--- src/rtl/gold_code_gen.sv ---
// rtl/gold_code_gen.sv - parametrised Gold-code PRN generator with chip pacing, epoch and code-phase slew
// Optional GOLD_ELP_EN adds early/late chip outputs for the DLL.
module gold_code_gen #(
    parameter int                LFSR_W   = 10,
    parameter int                CODE_LEN = 1023,
    parameter logic [LFSR_W-1:0] G1_POLY  = 10'h204,
    parameter logic [LFSR_W-1:0] G2_POLY  = 10'h3A6,
    parameter int                TAP_W    = 4,
    parameter int                CNT_W    = 10
) (
    input  logic              clk,
    input  logic              rst,
    input  logic [LFSR_W-1:0] g1_init,
    input  logic [LFSR_W-1:0] g2_init,
    input  logic [TAP_W-1:0]  T0,
    input  logic [TAP_W-1:0]  T1,
    input  logic              chip_en,
    input  logic              reload,
    input  logic              slew_req,
    input  logic [CNT_W-1:0]  slew_chips,
    output logic              chip,
    output logic [CNT_W-1:0]  chip_cnt,
    output logic              epoch,
    output logic              slew_busy
`ifdef GOLD_ELP_EN
    ,
    output logic              chip_early,
    output logic              chip_late
`endif
);

    localparam logic [CNT_W-1:0] LAST = CNT_W'(CODE_LEN - 1);

    typedef enum logic {IDLE, SLEW} state_t;

    state_t            state;
    logic [LFSR_W-1:0] g1;
    logic [LFSR_W-1:0] g2;
    logic [CNT_W-1:0]  remaining;
    logic              at_last;
    logic              advance;

    function automatic logic [LFSR_W-1:0] lfsr_step(input logic [LFSR_W-1:0] s,
                                                     input logic [LFSR_W-1:0] poly);
        return {s[LFSR_W-2:0], ^(s & poly)};
    endfunction

    // Selectors are 1-based; anything outside 1..LFSR_W contributes 0.
    function automatic logic stage_tap(input logic [LFSR_W-1:0] s, input logic [TAP_W-1:0] t);
        logic r;
        r = 1'b0;
        for (int i = 0; i < LFSR_W; i++) begin
            if (int'(t) == i + 1) r = s[i];
        end
        return r;
    endfunction

    function automatic logic gold_out(input logic [LFSR_W-1:0] a, input logic [LFSR_W-1:0] b,
                                      input logic [TAP_W-1:0] t0, input logic [TAP_W-1:0] t1);
        return a[LFSR_W-1] ^ stage_tap(b, t0) ^ stage_tap(b, t1);
    endfunction

    assign at_last = (chip_cnt == LAST);
    assign advance = (state == SLEW) || chip_en;
    assign chip    = gold_out(g1, g2, T0, T1);

    always_ff @(posedge clk) begin
        if (rst || reload) begin
            g1        <= g1_init;
            g2        <= g2_init;
            chip_cnt  <= '0;
            epoch     <= 1'b0;
            slew_busy <= 1'b0;
            remaining <= '0;
            state     <= IDLE;
        end else begin
            epoch <= 1'b0;
            if (advance) begin
                if (at_last) begin
                    g1       <= g1_init;
                    g2       <= g2_init;
                    chip_cnt <= '0;
                    epoch    <= 1'b1;
                end else begin
                    g1       <= lfsr_step(g1, G1_POLY);
                    g2       <= lfsr_step(g2, G2_POLY);
                    chip_cnt <= chip_cnt + CNT_W'(1);
                end
            end
            // A chip_en during slew is absorbed by the slew advance, so only idle clocks count down.
            case (state)
                IDLE: begin
                    if (slew_req && (slew_chips != '0)) begin
                        state     <= SLEW;
                        remaining <= slew_chips;
                        slew_busy <= 1'b1;
                    end
                end
                SLEW: begin
                    if (!chip_en) begin
                        remaining <= remaining - CNT_W'(1);
                        if (remaining == CNT_W'(1)) begin
                            state     <= IDLE;
                            slew_busy <= 1'b0;
                        end
                    end
                end
            endcase
        end
    end

`ifdef GOLD_ELP_EN
    assign chip_early = at_last ? gold_out(g1_init, g2_init, T0, T1)
                                : gold_out(lfsr_step(g1, G1_POLY), lfsr_step(g2, G2_POLY), T0, T1);

    always_ff @(posedge clk) begin
        if (rst || reload) begin
            chip_late <= 1'b0;
        end else if (advance) begin
            chip_late <= chip;
        end
    end
`endif

endmodule

--- config.mk ---
export PLATFORM = asap7
export DESIGN_NAME = gold_code_gen
export DESIGN_NICKNAME = d
export VERILOG_FILES = /design/src/rtl/gold_code_gen.sv
export SDC_FILE = /design/constraint.sdc
export NUM_CORES = 1
export LEC_CHECK = 0
export ABC_AREA = 1
export ABC_CLOCK_PERIOD_IN_PS = 500
export BUFFER_PORTS_ARGS = -buffer_cell BUFx2_ASAP7_75t_R
export CORE_MARGIN = 1
export CORE_UTILIZATION = 55
export CORNER = TC
export DETAILED_ROUTE_END_ITERATION = 10
export PLACE_DENSITY = 0.89
export SYNTH_ARGS = -nofsm -noshare
export SYNTH_HDL_FRONTEND = slang
export SYNTH_SLANG_ARGS = --single-unit
--- constraint.sdc ---
# times in ps, capacitances in fF
create_clock -name clk -period 500 [get_ports clk]
set_input_delay 100 -clock clk [delete_from_list [all_inputs] [get_ports clk]]
set_output_delay 100 -clock clk [all_outputs]
set_load 2 [all_outputs]
After elaboration in Yosys (flattened, before gate mapping)
Cells that the tools add are included.
{"block": "word_totals", "elab_cells": 87, "out_inout_bits": 13, "reg_bits": 43}
{"block": "op_classes", "n_reduce_logical": 10, "addsub": 2, "n_eq_ne": 25, "n_mux": 39, "bitwise_logic": 4}
{"cell": "$mux 10", "n": 9}
{"cell": "$eq 4x4->1 const B", "n": 14}
{"cell": "$mux 1", "n": 27}
{"cell": "$pmux 10 s2", "n": 1}
{"cell": "$reduce_xor 10->1", "n": 2}
{"cell": "$eq 4x3->1 const B", "n": 4}
{"cell": "$add 10x1->10 const B", "n": 1}
{"cell": "$eq 10x1->1 const B", "n": 1}
{"cell": "$eq 10x10->1 const B", "n": 1}
{"cell": "$reduce_bool 10->1", "n": 1}
{"cell": "$sub 10x1->10 const B", "n": 1}
{"cell": "$eq 4x2->1 const B", "n": 2}
{"cell": "$ne 2x2->1 const B", "n": 2}
{"cell": "$pmux 1 s2", "n": 2}
{"cell": "$reduce_and 3->1", "n": 1}
{"cell": "$logic_or 1x1->1", "n": 2}
{"cell": "$ne 2x1->1 const B", "n": 1}
{"cell": "$not 1->1", "n": 2}
{"cell": "$reduce_and 2->1", "n": 1}
{"cell": "$reduce_bool 2->1", "n": 1}
{"cell": "$reduce_or 2->1", "n": 1}
{"cell": "$xor 1x1->1", "n": 2}
{"cell": "$logic_and 1x1->1", "n": 1}

Logic depth before layout (Yosys ltp)
Gate-level depths: netlist (run 1).
{"block": "depth", "ltp_word": 13, "ltp_mapped": 9, "mapped_depth_nobuf": 9}

Least setup slack after synthesis (run 1)
OpenSTA, ideal clock, no wires.
{"block": "synth_path", "path_kind": "input to output", "start": "in T0[0]", "end": "out chip", "t_required_ps": 400.0, "path_buffers": 0, "path_stages": 8, "slack_ps": 156.1, "arrival_time_ps": 243.9, "cell_sequence": "INVx2 NOR2x1 OR3x1 AOI21x1 INVx1 AOI21x1 OAI21x1 NAND2x1"}
{"block": "synth_between", "elab_chain_len": 13, "word_cells_on_any_way": 22, "classes_between": "eq/ne: 10; mux: 10; bitwise: 2"}
{"element": "start: declaration", "line": "15", "source": "input logic [TAP_W-1:0] T0,"}
{"element": "$eq 4x2->1", "line": "53", "source": "if (int'(t) == i + 1) r = s[i];"}
{"element": "$mux 1 (9 in a row)", "line": "53"}
{"element": "$mux 1 (*)", "line": "53"}
{"element": "$xor 1x1->1 (*) (2 in a row)", "line": "60", "source": "return a[LFSR_W-1] ^ stage_tap(b, t0) ^ stage_tap(b, t1);"}
{"element": "end: declaration", "line": "21", "source": "output logic chip,"}
Mark *: on every way between the ends. The rest lies on a longest branch, timed or not.

Worst setup path in the final report (run 1)
{"block": "layout_path", "start": "reg g2[7]", "end": "out chip"}
{"block": "layout_between", "elab_chain_len": 5, "word_cells_on_any_way": 8, "classes_between": "mux: 6; bitwise: 2"}
{"element": "start: declaration", "line": "38", "source": "logic [LFSR_W-1:0] g2;"}
{"element": "start signal: assignment", "line": "70", "source": "g2 <= g2_init;"}
{"element": "start signal: assignment", "line": "81", "source": "g2 <= g2_init;"}
{"element": "start signal: assignment", "line": "86", "source": "g2 <= lfsr_step(g2, G2_POLY);"}
{"element": "$mux 1 (3 in a row)", "line": "53"}
{"element": "$xor 1x1->1", "line": "60"}
{"element": "$xor 1x1->1 (*)", "line": "60"}
Marked as above.

==> flow_metrics.tcl, run 1 <==
set metrics [dict create \
    wl_per_cell_microns 1.60 \
    switching_share 0.338 \
    worstHoldEndpoint "g1[8]" \
    synth_top_area_frac 0.298 \
    ant_nets 0 \
    slowest_stage "DFFHQNx1" \
    crit_type "reg2out" \
    intPower_mw 0.155 \
    hold_viol 0 \
    power_frac_clock 0.181 \
    async_flop_share 0 \
    min_from "g1[8]" \
    cts_buffer_depth 2 \
    ys_types 34 \
    die-area_sq_um 115 \
    synth_area_per_cell_sq_um 0.119 \
    clk_pin_slew_ps 36 \
    fin_crit_sh 0.806 \
    fin_area_sq_um 47.2 \
    final_common_cell "BUFx2" \
    fillerInstances 430 \
    tritoncts "built" \
    drt_iter0_markers 35 \
    fmax_mhz 2480 \
    grt_pass1_vias 2939 \
    outcome "completed" \
    cts_hold_buf 0 \
    yosys_warnings 1 \
    detail_route.wirelength_microns 747 \
    syn-instance-count 352 \
    overflow 0 \
    vias 3051 \
    num_antenna_cells 0 \
    hold_depth 1 \
    relSlewSlack 0.540 \
    synth_area_leaders "DFFHQNx1, AOI21x1, NAND2x1, AO21x1, NOR2x1" \
    chipHeight_microns 10.7 \
    peakVddDrop_v 0.00134 \
    cp-start-kind "flip-flop" \
    seq_area_frac_synth 0.298 \
    remaining_drc_errors 0 \
    layout_min_cycle_time_ps 403 \
    p_switching_mw 0.0790 \
    worst_pin_slew_ps 147 \
    vias_per_cell 6.53 \
    rows 32 \
    gp_congestion 0.540 \
    hpwl_microns 596 \
    grt_usage 0.0821 \
    die_w_microns 10.7 \
    cp_data_arrival_time_ps 303 \
    cp.required_ps 400 \
    clock_skew_ps 4.57 \
    grt_max_degree 27 \
    cts-htree-levels 2 \
    end_kind "output port" \
    max_cap_viol_count 0 \
    rr_worst_depth 7 \
    seq_power_share 0.511 \
    crit_chain "INVx1 -> OR3x1 -> AOI21x1 -> INVx1 -> NAND2x1 -> NOR3x1 -> OAI21x1 -> NAND2x1 -> BUFx2" \
    portBuffers 55 \
    cts_made_buffers 5 \
    r2r-end "remaining[8]" \
    area_growth_pct 12.3 \
    synth_nets 395 \
    syn-cell-area_sq_um 42.0 \
    cts_setup_buffers 0 \
    layout_common_cells "BUFx2, INVx1, DFFHQNx1, NAND2x1, AOI21x1" \
    ys_ff_latch 43 \
    pre_cts_slack_ps 98.1 \
    total_power_mw 0.234 \
    power_frac_comb 0.308 \
    synthFlopType "DFFHQNx1" \
    slew_viol_final 0 \
    pin_count 56 \
    initial_core_util 0.560 \
    cts_root_buf "BUFx2" \
    multiInputGateArea_sq_um 25.3 \
    clkSinkCount 43 \
    p_leak_nw 36.3 \
    first_pass_iters 4 \
    grt_pass1_wl_microns 1230 \
    rsz0062_at_grt "no" \
    cts-resized-gates 0 \
    hold_path.class "reg2reg" \
    setup_viol 0 \
    drive_gt1_frac 0.261 \
    cpPeakStageDelay_ps 75 \
    core-area_sq_um 75.1 \
    placed_area_sq_um 46.8 \
    fin_setup_tns_ps 0 \
    power_density_mw_per_mm2 4950 \
    synth.largest_area_cell "DFFHQNx1" \
    seqCellArea_sq_um 12.5 \
    cp_max_fo 4 \
    final_nets 447 \
    clock_latency_ps 53 \
    fin_ws_ps 97.1 \
    timing.rr.start "state" \
    reg2reg_slack_ps 163 \
]
## layer usage
layer	wire, microns	track usage	part of all wire
M7	0	0	0
M6	0	0	0
M5	22	0.0235	0.029
M4	67	0.0269	0.090
M3	372	0.169	0.50
M2	284	0.180	0.38
## worst max-delay path: cells and delay by family, from the launching register on
family,cells,cell delay [ps]
buf+inv,3,57
flops,1,75
simple gates,4,83
compound gates,2,34
## sequential cells by signal, summed over array words and instances, names as in the netlist
name / cells
chip_cnt: 10
g1: 10
g2: 10
remaining: 10
epoch: 1
slew_busy: 1
state: 1
## power by group through the flow
stage | Combinational (mW) | Clock, mW | Sequential [mW]
2_1_floorplan | 0.0622 | 0 | 0.121
3_3_place_gp | 0.0706 | 0 | 0.123
3_5_place_dp | 0.0718 | 0 | 0.124
4_1_cts | 0.0720 | 0.0425 | 0.119
5_1_grt | 0.0754 | 0.0451 | 0.120
6_report | 0.0720 | 0.0423 | 0.119
## Yosys cell counts (3+ instances only)
cell and n:
INVx2 8, XOR2x2 11, AO21x1 31, NAND3x1 4
DFFHQNx1 43, BUFx3 3, OA21x2 9, AND3x1 12
AND2x2 5, OAI22x1 7, OR3x1 5, AOI22x1 9
NOR2x1 28, INVx1 52, AOI21x1 36, NAND2x1 39
AOI211x1 3, OAI21x1 21, BUFx2 5
## metrics by stage
step,utilization,instances,hold slack [ps]
finish,0.629,467,52.0
global route,0.629,467,53.5
CTS,0.629,467,52.2
detailed placement,0.623,461,52.9
global placement,0.623,461,52.4
floorplan,-,352,51.2
## worst max path at each step
stage / from / end / slack, ps / cells past startpoint
detailed placement: T0[0] / chip / 98 / 10
CTS: g2[7] / chip / 97 / 9
global route: g2[7] / chip / 86 / 9
finish: g2[7] / chip / 97 / 9
floorplan: T0[0] / chip / 156 / 8
global placement: T0[0] / chip / 104 / 10
## cell families after synthesis
kind of cell    share of synthesized area
compound gates                      0.319
xor+xnor                           0.0420
buf+inv                             0.101
simple gates                        0.240
flops                               0.298
## area by class of cell
| cell class | instances | share of cell area |
|---|---|---|
| Inverter | 62 | 0.0624 |
| Clock buffer | 6 | 0.00926 |
| Timing Repair Buffer | 57 | 0.0886 |
| Sequential cell | 43 | 0.266 |
| Tap cell | 64 | 0.0395 |
| Multi-Input combinational cell | 235 | 0.535 |
Power figures use the tool's default switching activity.
==> inputs of run 2 (changes only) <==
- ABC_CLOCK_PERIOD_IN_PS: 500 -> 380
- clock period: 500 -> 380 ps (I/O delays scaled with it)
==> run 2 against run 1 <==
Against the previous run:
- register-to-register slack got worse by 100 ps
- via count increased by 1.8%
- first-iteration DRC count increased by 66%
- critical path depth unchanged
- utilization increased by 1.9 points
- clock power increased by 110%
- hold slack got worse by 15 ps
- clock-buffer cell count increased by 2
- largest cell class unchanged
- cell count increased by 2.6%
- highest routed layer unchanged
- non-clock buffer count increased by 10
==> flow_metrics.tcl, run 2 (same netlist as run 1, synthesis figures left out) <==
set metrics [dict create \
    outcome "completed" \
    chipHeight_microns 10.7 \
    drt_iter0_markers 58 \
    fillerInstances 396 \
    fin_ws_ps 13.2 \
    vias_per_cell 6.48 \
    pin_count 56 \
    grt_pass1_vias 3061 \
    grt_usage 0.0846 \
    initial_core_util 0.560 \
    max_cap_viol_count 0 \
    cts_made_buffers 5 \
    cts_root_buf "BUFx2" \
    setup_viol 0 \
    relSlewSlack 0.536 \
    detail_route.wirelength_microns 752 \
    remaining_drc_errors 0 \
    cp_data_arrival_time_ps 291 \
    total_power_mw 0.346 \
    seqCellArea_sq_um 12.5 \
    rsz0062_at_grt "no" \
    placed_area_sq_um 47.0 \
    num_antenna_cells 0 \
    worst_pin_slew_ps 149 \
    die_w_microns 10.7 \
    cts-htree-levels 2 \
    fin_setup_tns_ps 0 \
    portBuffers 55 \
    vias 3105 \
    ant_nets 0 \
    grt_pass1_wl_microns 1290 \
    cp.required_ps 304 \
    fin_crit_sh 0.965 \
    peakVddDrop_v 0.00208 \
    cp-start-kind "flip-flop" \
    cts_hold_buf 0 \
    layout_min_cycle_time_ps 367 \
    pre_cts_slack_ps 25.8 \
    cts-resized-gates 0 \
    hold_viol 0 \
    clock_skew_ps 5.51 \
    fin_area_sq_um 48.6 \
    fmax_mhz 2730 \
    layout_common_cells "BUFx2, INVx1, DFFHQNx1, NAND2x1, AOI21x1" \
    tritoncts "built" \
    slew_viol_final 0 \
    wl_per_cell_microns 1.57 \
    final_nets 457 \
    cp_max_fo 4 \
    power_density_mw_per_mm2 7110 \
    gp_congestion 0.537 \
    overflow 0 \
    hpwl_microns 590 \
    final_common_cell "BUFx2" \
    die-area_sq_um 115 \
    clk_pin_slew_ps 40 \
    end_kind "output port" \
    rows 32 \
    first_pass_iters 3 \
    p_leak_nw 38.3 \
    hold_path.class "in2reg" \
    core-area_sq_um 75.1 \
    area_growth_pct 15.7 \
    clock_latency_ps 54 \
    multiInputGateArea_sq_um 25.3 \
    drive_gt1_frac 0.282 \
    crit_type "reg2out" \
    cts_buffer_depth 2 \
    clkSinkCount 43 \
    grt_max_degree 27 \
]
## run 2: cell types whose count changed in the layout (fill, tap and decap cells not counted), sizes merged
cell / previous run / this run
BUF: 63 / 75
## run 2: routing by layer
layer | wire [microns] | global-route usage | share of wire | vias to the layer above
M1 | - | - | - | 1277
M5 | 21 | 0.0220 | 0.028 | 0
M3 | 375 | 0.176 | 0.50 | 168
M2 | 278 | 0.187 | 0.37 | 1629
M4 | 76 | 0.0255 | 0.10 | 31
M6 | 0 | 0 | 0 | 0
M7 | 0 | 0 | 0 | -
## run 2: area by class of cell
class                      count  area share
timing repair buffer          67       0.104
multi-input combinational    235       0.519
tap                           64      0.0384
clock buffer                   8      0.0201
sequential                    43       0.258
inverter                      62      0.0606
## run 2: what timing repair did
action | CTS | global route
pin swaps | 0 | 1
setup buffers | 1 | 7
endpoints found under the setup margin | 1 | 1
## run 2: power breakdown
group          internal (mW)  switching [mW]
registers              0.144          0.0117
clock network         0.0464          0.0434
logic                 0.0464          0.0537
## run 2: critical path, cell delays in order (launching register included)
cell and delay (ps):
DFFHQNx1 71, INVx1 22, NAND2x1 20, AOI21x1 14, AOI21x1 23, INVx1 20, AOI21x1 17, OAI21x1 13
NAND2x1 14, BUFx2 22
## run 2: worst paths after layout
kind	startpoint	to	slack, ps	cells past startpoint
worst max register to register	chip_cnt[0]	g2[3]	61	8
worst min-delay path	g1_init[9]	g1[9]	36	3
worst max-delay path	g2[5]	chip	13	9
worst min register to register	g1[8]	g1[8]	51	1
## run 2: per-stage QoR
stage	utilization	cells	hold WS (ps)
6_report	0.648	479	36.5
5_1_grt	0.648	479	33.7
4_1_cts	0.639	472	35.0
3_5_place_dp	0.625	463	52.3
3_3_place_gp	0.625	463	52.4
2_1_floorplan	-	352	51.2
==> inputs of run 3 (changes only) <==
- CORE_UTILIZATION: 55 -> 35
- PLACE_DENSITY: 0.89 -> 0.65
==> run 3 against run 2 <==
Against the previous run:
- register-to-register slack improved by 3 ps
- via count decreased by 3.6%
- fmax increased by 0.64%
- global-route usage decreased by 2.6 points
- cell count increased by 3.5%
- routed wire length increased by 4.3%
- first-iteration DRC count decreased by 31%
==> flow_metrics.tcl, run 3 (same netlist as run 1, synthesis figures left out) <==
set metrics [dict create \
    outcome "completed" \
    wl_per_cell_microns 1.58 \
    final_nets 458 \
    worst-path-buf-inv 4 \
    worst_pin_slew_ps 131 \
    wl_m3_microns 357 \
    cpPeakStageDelay_ps 60 \
    cts_made_buffers 5 \
    hpwl_microns 606 \
    timing.rr.start "state" \
    rows 40 \
    gp_congestion 0.508 \
    reg2reg_slack_ps 64 \
    setup_viol 0 \
    seqCellArea_sq_um 12.5 \
    area_growth_pct 18.3 \
    peakVddDrop_v 0.00284 \
    die_w_microns 13.0 \
    multiInputGateArea_sq_um 25.3 \
    clock_skew_ps 3.41 \
    grt_pass1_vias 2949 \
    remaining_drc_errors 0 \
    hold_path.class "in2reg" \
    clock_latency_ps 58 \
    hold_depth 3 \
    cp-start-kind "flip-flop" \
    die-area_sq_um 168 \
    drive_gt1_frac 0.286 \
    fillerInstances 611 \
    fin_crit_sh 0.959 \
    ant_nets 0 \
    rr_worst_depth 5 \
    p_leak_nw 39.3 \
    total_power_mw 0.386 \
    portBuffers 55 \
    layout_common_cells "BUFx2, INVx1, DFFHQNx1, NAND2x1, AOI21x1" \
    cts-htree-levels 2 \
    r2r-end "g2[7]" \
    grt_max_degree 27 \
    dr_wl_m4_microns 72 \
    cp.required_ps 304 \
    tritoncts "built" \
    cts_buffer_depth 2 \
    cts_root_buf "BUFx4" \
    pin_count 56 \
    min_from "g1_init[9]" \
    clkSinkCount 43 \
    clk_pin_slew_ps 29 \
    max_cap_viol_count 0 \
    fmax_mhz 2740 \
    crit_family "buffers and inverters" \
    cp_max_fo 2 \
    wl_m2_microns 322 \
    crit_type "reg2out" \
    end_kind "output port" \
    drt_iter0_markers 40 \
    relSlewSlack 0.592 \
    vias_per_cell 6.04 \
    grt_pass1_wl_microns 1290 \
    cp_data_arrival_time_ps 288 \
    num_antenna_cells 0 \
    vias 2994 \
    overflow 0 \
    fin_setup_tns_ps 0 \
    initial_core_util 0.357 \
    grt_usage 0.0588 \
    crit_chain "BUFx3 -> OR3x1 -> NAND2x1 -> INVx1 -> NAND2x1 -> AOI21x1 -> INVx1 -> OAI21x1 -> NAND2x1 -> BUFx2" \
    crit_top_cell "NAND2x1" \
    detail_route.wirelength_microns 784 \
    core-area_sq_um 118 \
    power_density_mw_per_mm2 7750 \
    slowest_stage "DFFHQNx1" \
    final_common_cell "BUFx2" \
    worstHoldEndpoint "g1[9]" \
    cts_hold_buf 0 \
    chipHeight_microns 13.0 \
    rsz0062_at_grt "no" \
    hold_viol 0 \
    first_pass_iters 2 \
    layout_min_cycle_time_ps 364 \
    slew_viol_final 0 \
]
-- run 3: final cells by class --
class / instances / area share
flip-flops and latches: 43 / 0.252
clock inverters: 1 / 0.00235
inverters: 62 / 0.0595
repair buffers: 68 / 0.103
clock buffers: 7 / 0.0279
well taps: 80 / 0.0469
multi-input cells: 235 / 0.508
-- run 3: worst max path at each step --
stage,from,endpoint,slack (ps),cells past startpoint
after floorplan,T0[0],chip,84,8
after global routing,g2[7],chip,0.8,10
after global placement,T0[0],chip,31,10
after CTS,g2[5],chip,1,9
final,g2[7],chip,16,10
after detailed placement,T0[0],chip,28,10
-- run 3: report_power, final --
group / internal, mW / leakage, nW / switching, mW / total [mW]
Combinational: 0.0468 / 27.5 / 0.0532 / 0.100
Clock: 0.0780 / 2.18 / 0.0511 / 0.129
Sequential: 0.145 / 9.68 / 0.0117 / 0.156
-- run 3: worst min-delay path: stages --
cell     delay, ps
BUFx2           16
NOR2x1          11
OAI22x1          8
-- run 3: per-layer routing --
layer,GRT usage,vias up,share of wire
M3,0.108,116,0.46
M4,0.0280,29,0.092
M6,0,0,0
M2,0.133,1570,0.41
M5,0.0200,0,0.041
M1,-,1279,-
M7,0,-,0
-- run 3: through the flow --
| step | setup slack (ps) | utilization | instances | hold slack (ps) | area (sq um) |
|---|---|---|---|---|---|
| 6_report | 15.5 | 0.422 | 496 | 34.4 | 49.7 |
| 4_1_cts | 1.25 | 0.417 | 489 | 33.3 | 49.1 |
| 5_1_grt | 0.770 | 0.422 | 496 | 32.0 | 49.7 |
| 3_5_place_dp | 28.3 | 0.403 | 479 | 52.8 | 47.4 |
| 3_3_place_gp | 31.1 | 0.403 | 479 | 52.5 | 47.4 |
| 2_1_floorplan | 84.1 | - | 352 | 51.2 | 42.0 |
-- run 3: repair_timing --
action / 4_1_cts / 5_1_grt
resized for setup: 0 / 1
hold endpoints to repair: 0 / 0
endpoints found under the setup margin: 1 / 1
setup buffers: 2 / 7
